## config.mk

```make
export PLATFORM = ihp-sg13g2
export DESIGN_NAME = i2c_txn_arbiter
export DESIGN_NICKNAME = d
export VERILOG_FILES = /design/src/rtl/i2c_txn_arbiter.sv
export SDC_FILE = /design/constraint.sdc
export NUM_CORES = 1
export LEC_CHECK = 0
export ABC_AREA = 1
export BUFFER_PORTS_ARGS = -buffer_cell sg13g2_buf_2
export CORE_MARGIN = 22
export CORE_UTILIZATION = 29
export CTS_CLUSTER_DIAMETER = 80
export DETAILED_ROUTE_END_ITERATION = 10
export MAX_ROUTING_LAYER = Metal4
export SLEW_MARGIN = 20
export SYNTH_ARGS = -nofsm -noshare
export SYNTH_HDL_FRONTEND = slang
export SYNTH_SLANG_ARGS = --single-unit
```

## constraint.sdc

```tcl
create_clock -name clk -period 2.8 [get_ports clk]
set_input_delay 0.42 -clock clk [delete_from_list [all_inputs] [get_ports clk]]
set_output_delay 0.42 -clock clk [all_outputs]
set_load 0.01 [all_outputs]
```

## src/rtl/i2c_txn_arbiter.sv

```systemverilog
// i2c_txn_arbiter: round-robin sharing of one I2C byte transmitter between two write requesters
module i2c_txn_arbiter #(
  parameter int HOLDOFF = 1024,
  parameter int HOLD_W  = 11
) (
  input  logic       clk,
  input  logic       rst,
  input  logic       req0,
  input  logic       req1,
  input  logic [6:0] addr0,
  input  logic [6:0] addr1,
  input  logic [3:0] len0,
  input  logic [3:0] len1,
  input  logic [7:0] data0,
  input  logic [7:0] data1,
  output logic       byte_ack0,
  output logic       byte_ack1,
  output logic       gnt0,
  output logic       gnt1,
  output logic       done0,
  output logic       done1,
  output logic       busy,
  output logic [7:0] tx_data,
  output logic       tx_data_ready,
  output logic       tx_en,
  input  logic       tx_data_req,
  input  logic       tx_done
);
  typedef enum logic [1:0] {HOLD, IDLE, SEND, WAIT_DONE} state_t;
  state_t state;
  logic [HOLD_W-1:0] hold_cnt;
  logic last_grant, sel_addr, pick;
  logic [6:0] addr_q;
  logic [3:0] len_q, remaining;
  assign pick = (req0 & req1) ? ~last_grant : req1;
  assign tx_data = sel_addr ? {addr_q, 1'b0} : (gnt1 ? data1 : data0);
  assign busy = (state == SEND) || (state == WAIT_DONE);
  // arbitration, byte sequencing and completion; the holdoff lets an unreset transmitter drain
  always_ff @(posedge clk) begin
    if (rst) begin
      state <= HOLD;
      hold_cnt <= '0;
      last_grant <= 1'b1;
      gnt0 <= 1'b0;
      gnt1 <= 1'b0;
      done0 <= 1'b0;
      done1 <= 1'b0;
      byte_ack0 <= 1'b0;
      byte_ack1 <= 1'b0;
      tx_en <= 1'b0;
      tx_data_ready <= 1'b0;
      sel_addr <= 1'b0;
      addr_q <= '0;
      len_q <= '0;
      remaining <= '0;
    end else begin
      byte_ack0 <= 1'b0;
      byte_ack1 <= 1'b0;
      done0 <= 1'b0;
      done1 <= 1'b0;
      case (state)
        HOLD: begin
          hold_cnt <= hold_cnt + 1'b1;
          if (hold_cnt == HOLD_W'(HOLDOFF - 1)) state <= IDLE;
        end
        IDLE: if (req0 | req1) begin
          addr_q <= pick ? addr1 : addr0;
          len_q <= pick ? len1 : len0;
          remaining <= pick ? len1 : len0;
          gnt0 <= ~pick;
          gnt1 <= pick;
          tx_en <= 1'b1;
          tx_data_ready <= 1'b1;
          sel_addr <= 1'b1;
          state <= SEND;
        end
        SEND: if (tx_data_req) begin
          if (sel_addr) begin
            sel_addr <= 1'b0;
            if (len_q == 4'd0) begin
              tx_data_ready <= 1'b0;
              state <= WAIT_DONE;
            end
          end else begin
            byte_ack0 <= gnt0;
            byte_ack1 <= gnt1;
            remaining <= remaining - 1'b1;
            if (remaining == 4'd1) begin
              tx_data_ready <= 1'b0;
              state <= WAIT_DONE;
            end
          end
        end
        WAIT_DONE: if (tx_done) begin
          done0 <= gnt0;
          done1 <= gnt1;
          gnt0 <= 1'b0;
          gnt1 <= 1'b0;
          tx_en <= 1'b0;
          last_grant <= gnt1;
          state <= IDLE;
        end
        default: state <= HOLD;
      endcase
    end
  end
endmodule

```

* After elaboration in Yosys (flattened, before gate mapping)
Index checks and enable logic that the tools add are counted.
Word-level totals: logic and storage cells 82, flip-flop bits (word level) 38, bits of input ports 44, output and inout bits 17
Operators by class: add/subtract/negate cells 2, bitwise logic cells 8, muxes and demuxes 31, reductions and logical operators 14, equality and inequality tests 12
Operators with widths (number):
- 4-bit 2-to-1 mux | 4
- 8-bit 2-to-1 mux | 2
- 2-bit 2-to-1 mux | 7
- 11-bit by 1-bit adder with 11-bit output, second input constant | 1
- 11-bit by 10-bit == test with 1-bit output, second input constant | 1
- 1-bit 2-to-1 mux | 10
- 2-bit inequality test, second input constant | 5
- 1-bit case mux with 2 select lines | 5
- 2-bit case mux with 4 select lines | 1
- 4-bit case mux with 2 select lines | 1
- 7-bit 2-to-1 mux | 1
- 3-bit by 2-bit inequality test with 1-bit output, second input constant | 2
- 1-bit NOT | 6
- 3-bit AND reduction | 2
- 6-bit AND reduction | 1
- 5-bit AND reduction | 1
- 2-bit == test, second input constant | 2
- 4-bit by 1-bit == test with 1-bit output, second input constant | 1
- 4-bit zero test | 1
- 2-bit AND reduction | 2
- 4-bit AND reduction | 1
- 2-bit nonzero test | 2
- 4-bit OR reduction | 1
- 4-bit by 1-bit subtractor with 4-bit output, second input constant | 1
- other kinds (6) | 6

* Longest topological paths before layout
Gate-level depths: netlist (run 1).
depth in word-level cells 5, depth in mapped cells 9, depth with buffers taken out 9

* Worst setup path before layout (run 1)
OpenSTA, ideal clock, no wires.
path kind in2reg, start point input port req0, end point register addr_q[3], slack 1.774 ns, setup time 0.126 ns, arrival time 0.900 ns, data required time 2.674 ns, path buffers 1, stages on the path 6, cell sequence nand2_1 -> nand2_2 -> buf_2 -> a21oi_1 -> o21ai_1 -> a21oi_1
Between the ends: word-level cells in the longest chain between the ends 3, elaborated cells between the ends (all ways) 5, those cells by class 2 x mux; 2 x bitwise; 1 x reduce/logical
Ends and longest elaborated chain:
- start, declared | line 8 | input logic req0,
- 1-bit AND | line 35 | assign pick = (req0 & req1) ? ~last_grant : req1;
- 1-bit 2-to-1 mux | line 35
- 7-bit 2-to-1 mux | line 67 | addr_q <= pick ? addr1 : addr0;
- end signal, assigned | line 67
- end, declared | line 33 | logic [6:0] addr_q;
Parallel ways exist; a longest one is shown, timed or not. A chain may end at the register's enable or synchronous reset.

* Final worst setup path (run 1)
start point register sel_addr, end point output port tx_data[4]
Between the ends: word-level cells in the longest chain between the ends 1
Ends and longest elaborated chain:
- start, declared | line 32 | logic last_grant, sel_addr, pick;
- start signal, assigned | line 52 | sel_addr <= 1'b0;
- start signal, assigned | line 74 | sel_addr <= 1'b1;
- start signal, assigned | line 79 | sel_addr <= 1'b0;
- 8-bit 2-to-1 mux | line 36 | assign tx_data = sel_addr ? {addr_q, 1'b0} : (gnt1 ? data1 : data0);
- end, declared | line 23 | output logic [7:0] tx_data,
No other way between the ends.

==> metrics, run 1 <==
Mapped Area 3900 um2; Total Wirelength about 8300 um; NetSw 406 uW; Worst Setup SP sel_addr; Root Buffer Master buf_4; setup_tns 0 ns; highest clock rate approximately 0.66 GHz; total leakage power 0.527 uW; CTS tree built; ANT cells 0; I/O Pins 61; Metal3 usage 7.35%; FF-to-FF End addr_q[6]; Fin Hold WS 0.291 ns; register bit total from synthesis 38; grt Metal2 use 11.4%; CP max stage delay about 0.26 ns; most frequent cell after synthesis nand2_1; Worst Hold Endpoint hold_cnt[1]; Area Overhead vs Synth 24.0%; FF-to-FF setup slack approximately 1.6 ns; yosys warns 1; Startpoint Class flip-flop; syn avg cell area 13.8 um2; DPL Wire Length 6910 um; top_reg_cell synth dfrbpq_1; Tcrit/Tclk final 54.3%; max-slew violation count 0; Core Util, Final between 30% and 40%; GRT Overall Usage 6.35%; Area contributors post-synth dfrbpq_1 (48%), nand2_1 (9.9%), a21oi_1 (8.4%); top cells by count, synth nand2_1 (53), dfrbpq_1 (38), a21oi_1 (36), nor2_1 (33), inv_1 (28); CP required 2.38 ns; FF-to-FF Start state[0]; CP max stage cell dfrbpq_1; Hold Vio Cnt, Final 0; Crit Path Max Fanout 8; Skew-Pair Late Insertion Delay 0.22 ns; antenna violations before repair 0; overall power 1560 uW; Power Internal 1150 uW; relative slew slack just over 90%; status finished, final reports clean; GP Congestion 0.649; vias per cell a little over 5; area of the core 13100 um2; register area share after synthesis 47.7%; Bufs on Longest Clock Path 2; Comb pwr share 25.5%; share of layout cells above drive strength 1 21.4%; Chip Width around 160 um; number of global-route vias before repair around 2100; grt Metal4 use 0%; power per standard cell area 321 nW/um2; Post-CTS Hold Buffers 0; CP endpoint kind output pin; clock-pin slew on the worst setup and hold paths ~0.04 ns; Post-CTS Setup Bufs 0; cell mode on critical path buf_1; Die Height 160 um; RSZ-0062 raised after global routing false; clock share of power 15.5%; Top Usage Layer GRT Metal2; DRT iter0 DRCs 82; # rows 30; DR vias ~2000; share of the synthesized area in the top cell type 47.7%; CP Buf/Inv Count 3; Hold WC Path Type flip-flop to flip-flop; die footprint between 20000 and 30000 um2; final setup violating endpoints 0; cts bufs inserted 9; hold path depth 2; PostCTS Resize Cnt 0; H-tree depth 3; Sinks on Clock Net 38; R2R depth 8; largest net degree at the start of global routing 9; worst slew pin tran 0.176 ns; top cell type by total area after synthesis dfrbpq_1; crit path DAT 1.10 ns; Crit Path Class flip-flop to output pin; Remaining Overflow, GRT 0; Peak VDD IR between 0.003 and 0.004 V; # Taps 0; DRC 0; Tmin final 1.52 ns; MaxCap Viol Count 0; max-fanout violation count 0; TritonRoute pass-1 iters 4; first-pass GRT wire length 13100 um; drt wl/cell 21.2 um; cells after synthesis 282; critical-path cell list buf_1 > buf_1 > a21oi_1 > a22oi_1 > buf_2; Sequential Power Share approximately three fifths; nets 437; hold path start hold_cnt[1]; Largest delay share family, worst path buffers and inverters; initial core utilization 29.8%; remaining antenna violation count after routing 0; clk_skew 0.00410 ns; Port Buffers 60; switching share of power 26.1%; Yosys cell types 27
==> worst reg2reg max path: stages (launching register included) <==
cell	delay, ns
dfrbpq_1	0.28
inv_4	0.05
nor2_1	0.10
nand2_2	0.12
buf_1	0.17
buf_1	0.16
a21oi_1	0.10
o21ai_1	0.06
a21oi_1	0.07
==> final cells by class <==
type	instances	area, um2
fill	890	8280
sequential	38	1860
multi-input combinational	202	1740
timing repair buffer	73	639
tie	38	276
inverter	31	181
clock buffer	9	131
clock inverter	2	10.9
==> kinds of logic after synthesis <==
group | after synthesis | share of synthesized area, %
other | 1 | 0.186
AND/OR/NAND/NOR | 141 | 29.6
AO/OA/AOI/OAI | 60 | 14.6
buffers and inverters | 41 | 7.48
flip-flops | 38 | 47.7
XOR/XNOR | 1 | 0.372
==> state kept, by name (all words and copies together), names as in the netlist <==
| register | flops |
|---|---|
| tx_data_ready | 1 |
| gnt0 | 1 |
| addr_q | 7 |
| hold_cnt | 11 |
| done0 | 1 |
| gnt1 | 1 |
| len_q | 4 |
| state | 2 |
| byte_ack0 | 1 |
| done1 | 1 |
| byte_ack1 | 1 |
| tx_en | 1 |
| remaining | 4 |
| sel_addr | 1 |
| last_grant | 1 |
==> placed cells by master, fill, tap and decap left out, drive strengths merged <==
cell type / Yosys / layout
a21oi: 37 / 37
nor2b: 8 / 8
nor4: 2 / 2
nor2: 35 / 35
nand2: 61 / 61
a22oi: 10 / 10
buf: 10 / 82
dfrbpq: 38 / 38
nand2b: 4 / 4
o21ai: 12 / 12
nand3b: 1 / 1
nand3: 11 / 11
nand4: 1 / 1
and2: 3 / 3
a21o: 1 / 1
xor2: 1 / 1
tiehi: 1 / 38
nor3: 15 / 15
inv: 31 / 33
==> layer usage <==
layer	wire (um)	part of all wire [%]
Metal2	4500	54
Metal3	3640	44
Metal4	175	2.1
Metal5	0	0
==> how the worst max path moves through the flow <==
stage / slack (ns) / endpoint / cells after the start
CTS: 1.26 / tx_data[4] / 5
global placement: 1.44 / addr_q[0] / 8
finish: 1.28 / tx_data[4] / 5
global route: 1.13 / tx_data[2] / 5
floorplan: 1.77 / addr_q[3] / 6
detailed placement: 1.35 / addr_q[2] / 8
==> per-stage QoR <==
stage                     cells  instance area [um2]  worst slack [ns]
final                       393                 4840              1.28
after global routing        393                 4840              1.13
after CTS                   393                 4840              1.26
after detailed placement    382                 4700              1.35
after global placement      382                 4700              1.44
after floorplan             319                 4170              1.77
==> power by group through the flow <==
stage	combinational [uW]	clock [uW]	sequential [uW]
after global routing	450	273	929
after detailed placement	401	0	929
after global placement	393	0	928
final	397	242	918
after CTS	402	251	920
after floorplan	278	0	914
(Power assumes the default switching activity.)
==> run 2: changes to the inputs <==
- ABC_AREA: 1 -> 0
- clock period: 2.8 -> 1.6 ns (I/O delays scaled with it)
==> run 2 against run 1 <==
Non-clock buffer count increased by 3. Sequential cell count unchanged. Sequential power increased by 41%. Hold slack got worse by 0.097 ns. Largest power group unchanged. Highest routed layer unchanged.
==> metrics, run 2 <==
status finished, final reports clean; share of layout cells above drive strength 1 21.1%; Core Util, Final between 30% and 40%; clk_skew 0.00530 ns; top cells by count, synth dfrbpq_1 (38), a21oi_1 (35), nand2_1 (29), nor2_1 (18); pre-CTS setup slack 0.470 ns; Peak VDD IR roughly 0.0052 V; DRC 0; cells after synthesis roughly 250; Hold WC Path Type input pin to flip-flop; Simple-Gate Fraction of Synth Area 24.4%; TritonRoute pass-1 iters 4; Tmin final ~1.3 ns; GP Congestion 0.664; register bit total from synthesis 38; # Taps 0; Remaining Overflow, GRT 0; Metal4 WL 97 um; top cell type by total area after synthesis dfrbpq_1; CP required 1.36 ns; most frequent cell after synthesis dfrbpq_1; largest family of logic cells by synthesized area simple AND/OR/NAND/NOR gates; Startpoint Class flip-flop; top_reg_cell synth dfrbpq_1; nets 399; DRT iter0 DRCs 72; largest net degree at the start of global routing 9; Root Buffer Master buf_4; critical-path cell list buf_1 > buf_1 > nand2_1 > o21ai_1 > buf_2; max-slew violation count 0; share of the synthesized area in the top cell type 49.2%; Hold Vio Cnt, Final 0; syn avg cell area 15.4 um2; most common cell after layout, fill and taps aside buf_2; Biggest register hold_cnt; power per standard cell area between 300 and 400 nW/um2; relative slew slack 88.7%; non-filler cells, final approximately 360; final worst setup slack 0.284 ns; yosys warns 1; placed cell count 344; Largest regs hold_cnt: 11 flops, addr_q: 7 flops; highest clock rate 0.760 GHz; Total Wirelength just under 8000 um; CP endpoint kind output pin; antenna violations before repair 0; area of the core between 10000 and 15000 um2; crit path DAT 1.08 ns; CP max stage cell dfrbpq_1; DPL Wire Length roughly 6500 um; Mapped Area 3780 um2; MaxCap Viol Count 0; switching share of power 14.8%; CP max stage delay 0.24 ns; Crit Path Class flip-flop to output pin; first-pass GRT wire length about 12000 um; xor/xnor share of the synthesized area 3.07%; # rows 30; clock share of power a little under a quarter; setup_tns 0 ns; CTS tree built; PostCTS Resize Cnt 0; CP Buf/Inv Count 3; NetSw roughly 270 uW; total leakage power 0.524 uW; max-fanout violation count 0; proportion of synthesized area in mux cells 0.959%; DR vias 1868; Comb pwr share 5.6%; Post-CTS Setup Bufs 0; Skew-Pair Late Insertion Delay 0.23 ns; Post-CTS Hold Buffers 0; cts bufs inserted 9; Largest delay share family, worst path buffers and inverters; Chip Width 158 um; Area contributors post-synth dfrbpq_1 (49%), a21oi_1 (8.4%), nand2_1 (5.6%); Tcrit/Tclk final 82.2%; RSZ-0062 raised after global routing false; H-tree depth 3; Area Overhead vs Synth 25.0%; Die Height between 150 and 200 um; Port Buffers 60; I/O Pins 61; clock-pin slew on the worst setup and hold paths 0.04 ns; worst slew pin tran 0.285 ns; ANT cells 0; die footprint 25000 um2; max reg flops 11; Crit Path Max Fanout 8; Power Internal between 1500 and 2000 uW; Sinks on Clock Net 38; Sequential Power Share between 70% and 80%; commonest non-fill, non-tap cells in the layout buf_2 (60), dfrbpq_1 (38), tiehi (38); WL Metal2 between 4000 and 5000 um; cell mode on critical path buf_1; initial core utilization 29.3%; final setup violating endpoints 0; GRT Overall Usage 6.21%; remaining antenna violation count after routing 0; vias per cell 5.26; wire length on Metal3 3270 um; Bufs on Longest Clock Path 2; register area share after synthesis about 49%; number of global-route vias before repair 1966; Compound-Gate Fraction of Synth Area 16.8%; drt wl/cell 22.3 um; Yosys cell types 33
==> run 2: cell count changes in the layout (fill, tap and decap cells not counted), sizes merged, moves of 4 or more <==
cell / before / now
nand2: 61 / 30
nor2b: 8 / 12
and3: 0 / 8
inv: 33 / 17
xnor2: 0 / 7
nor3: 15 / 6
nor4: 2 / 6
nor2: 35 / 18
==> run 2: kinds of logic (layout without fill, tap and decap cells) <==
group / count (synthesis) / in the layout
flip-flops: 38 / 38
other: 1 / 38
buffers and inverters: 30 / 102
multiplexers: 2 / 2
XOR/XNOR: 8 / 8
AND/OR/NAND/NOR: 102 / 102
AO/OA/AOI/OAI: 65 / 65
==> run 2: final cells by class <==
cell class                      count  area (um2)
Clock buffer                        9         131
Clock inverter                      2        10.9
Fill cell                         846        8170
Inverter                           15        81.6
Multi-Input combinational cell    177        1710
Sequential cell                    38        1860
Tie cell                           38         276
Timing Repair Buffer               76         660
==> run 2: power by group through the flow <==
stage | Sequential (uW) | Clock, uW | Combinational (uW)
6_report | 1290 | 423 | 102
5_1_grt | 1290 | 480 | 114
4_1_cts | 1290 | 443 | 101
3_5_place_dp | 1300 | 0 | 101
3_3_place_gp | 1300 | 0 | 99.8
2_1_floorplan | 1300 | 0 | 48.6
==> run 2: worst paths after layout <==
check / endpoint / startpoint / cells past startpoint / slack [ns]
worst max-delay path: tx_data[6] / sel_addr / 5 / 0.28
worst min-delay path: state[1] / rst / 2 / 0.19
worst max register to register: state[0] / state[0] / 5 / 0.47
worst min register to register: addr_q[2] / addr_q[2] / 2 / 0.30
==> run 2: worst register-to-register path: cells and delay by family (launching register included) <==
family                 cells  stage delay [ns]
AO/OA/AOI/OAI              1             0.16
buffers and inverters      1             0.17
flip-flops                 1             0.23
AND/OR/NAND/NOR            3             0.44
==> run 2: routing by layer <==
layer	vias to the layer above	GRT usage [%]	share of wire, %
Metal5	-	-	0
Metal4	0	0.0565	1.2
Metal3	23	7.24	41
Metal2	797	11.0	57
Metal1	1048	-	-
==> run 2: stage by stage <==
step	hold WS [ns]	power [uW]	instance area [um2]
2_1_floorplan	0.273	1350	4050
3_3_place_gp	0.289	1400	4590
3_5_place_dp	0.295	1410	4590
4_1_cts	0.188	1830	4730
5_1_grt	0.187	1880	4730
6_report	0.194	1810	4730
==> run 3: changes to the inputs <==
- clock period: 1.6 -> 1.1 ns (I/O delays scaled with it)
==> run 3 against run 2 <==
Worst setup slack got worse by 0.22 ns. Largest power group unchanged. Highest routed layer unchanged. Sequential power is 46% higher. Final cell count grew 3.1%. Clock-buffer cell count unchanged.
==> metrics, run 3 (synthesis gave the netlist of run 2 again) <==
drt wl/cell 22.2 um; area of the multi-input gates around 1700 um2; I/O Pins 61; Crit Path Max Fanout 8; Hold Vio Cnt, Final 0; wire length on Metal3 3220 um; max-fanout violation count 0; DRT iter0 DRCs between 80 and 90; commonest non-fill, non-tap cells in the layout buf_2 (63), tiehi (38), dfrbpq_1 (36); Port Buffers 60; ANT cells 0; # rows 30; Startpoint Class flip-flop; pre-CTS setup slack 0.0749 ns; critical-path cell list buf_8 > nor2b_1 > a21oi_1 > o21ai_1 > buf_2; Metal4 WL 42 um; power per standard cell area around 540 nW/um2; antenna violations before repair 0; Die Height 158 um; Largest delay share family, worst path flip-flops; largest net degree at the start of global routing 9; Final Cell Area 4910 um2; CP max stage delay ~0.23 ns; final worst setup slack 0.0597 ns; overall power 2660 uW; Layout fillers roughly 860; max reg flops 11; die footprint 25000 um2; most common cell after layout, fill and taps aside buf_2; CP endpoint kind output pin; relative slew slack roughly 91%; cts bufs inserted 9; H-tree depth 3; MaxCap Viol Count 0; GRT Overall Usage 6.26%; DPL Wire Length ~6600 um; Remaining Overflow, GRT 0; initial core utilization 29.3%; number of global-route vias before repair 1944; Sinks on Clock Net 38; status finished, final reports clean; Root Buffer Master buf_4; Placed Area 4650 um2; Tmin final 1.04 ns; clock-pin slew on the worst setup and hold paths roughly 0.04 ns; Post-CTS Hold Buffers 0; Total Wirelength 8130 um; crit path DAT 0.88 ns; Largest regs hold_cnt: 11 flops, addr_q: 7 flops; Area Overhead vs Synth 29.8%; area of the core 12900 um2; share of layout cells above drive strength 1 24.3%; RSZ-0062 raised after global routing true; max-slew violation count 0; Tcrit/Tclk final around 95%; # Taps 0; CTS tree built; Skew-Pair Late Insertion Delay 0.23 ns; nets 410; TritonRoute pass-1 iters 4; DR vias approximately 1900; Fin Hold WS 0.109 ns; vias per cell 5.18; WL Metal2 4860 um; CP Buf/Inv Count 2; Biggest register hold_cnt; Crit Path Class flip-flop to output pin; remaining antenna violation count after routing 0; Hold WC Path Type input pin to flip-flop; clk_skew between 0.007 and 0.008 ns; Peak VDD IR 0.00364 V; worst slew pin tran 0.216 ns; DRC 0; highest clock rate 0.961 GHz; first-pass GRT wire length between 10000 and 15000 um; Sequential cell area 1870 um2; Bufs on Longest Clock Path 2; CP max stage cell dfrbpq_2; CP required 0.94 ns; final setup violating endpoints 0; Chip Width 158 um; GP Congestion 0.660; total leakage power approximately 0.51 uW
==> run 3: changes by cell type in the layout (fill, tap and decap cells not counted), sizes merged <==
cell / previous run / this run
buf: 85 / 96
==> run 3: area by class of cell <==
type / instances / share of cell area [%]
clock buffers: 9 / 2.66
clock inverters: 2 / 0.222
inverters: 15 / 1.66
multi-input cells: 177 / 35.2
flip-flops and latches: 38 / 38.0
tie cells: 38 / 5.62
repair buffers: 87 / 16.7
==> run 3: final timing paths <==
path / cells past startpoint / to / from / slack, ns
worst max-delay path: 5 / tx_data[3] / gnt1 / 0.06
worst min-delay path: 2 / sel_addr / rst / 0.11
worst max register to register: 4 / hold_cnt[9] / hold_cnt[5] / 0.10
worst min register to register: 2 / tx_en / tx_en / 0.30
==> run 3: routing by layer <==
metal	up-vias	track usage [%]	part of all wire, %
Metal1	1079	-	-
Metal2	796	11.9	60
Metal3	21	6.76	40
Metal4	0	0	0.52
Metal5	-	-	0
==> run 3: through the flow <==
stage | utilization (%) | TNS [ns] | cells
5_1_grt | 38.1 | -0.0126 | 366
3_3_place_gp | 36.0 | 0 | 352
6_report | 38.1 | 0 | 366
2_1_floorplan | - | 0 | 283
4_1_cts | 37.2 | 0 | 363
3_5_place_dp | 36.0 | 0 | 352
==> run 3: report_power, final <==
group          total, uW  internal [uW]  switching, uW
Combinational        157           78.2           79.2
Sequential          1880           1870           4.73
Clock                624            305            318
Total               2660           2250            402
==> run 3: what timing repair did <==
| action | in CTS | in global routing |
|---|---|---|
| pin swaps | 0 | 4 |
| setup buffers | 0 | 3 |
| setup endpoints to repair | 7 | 11 |
| resized for setup | 4 | 14 |
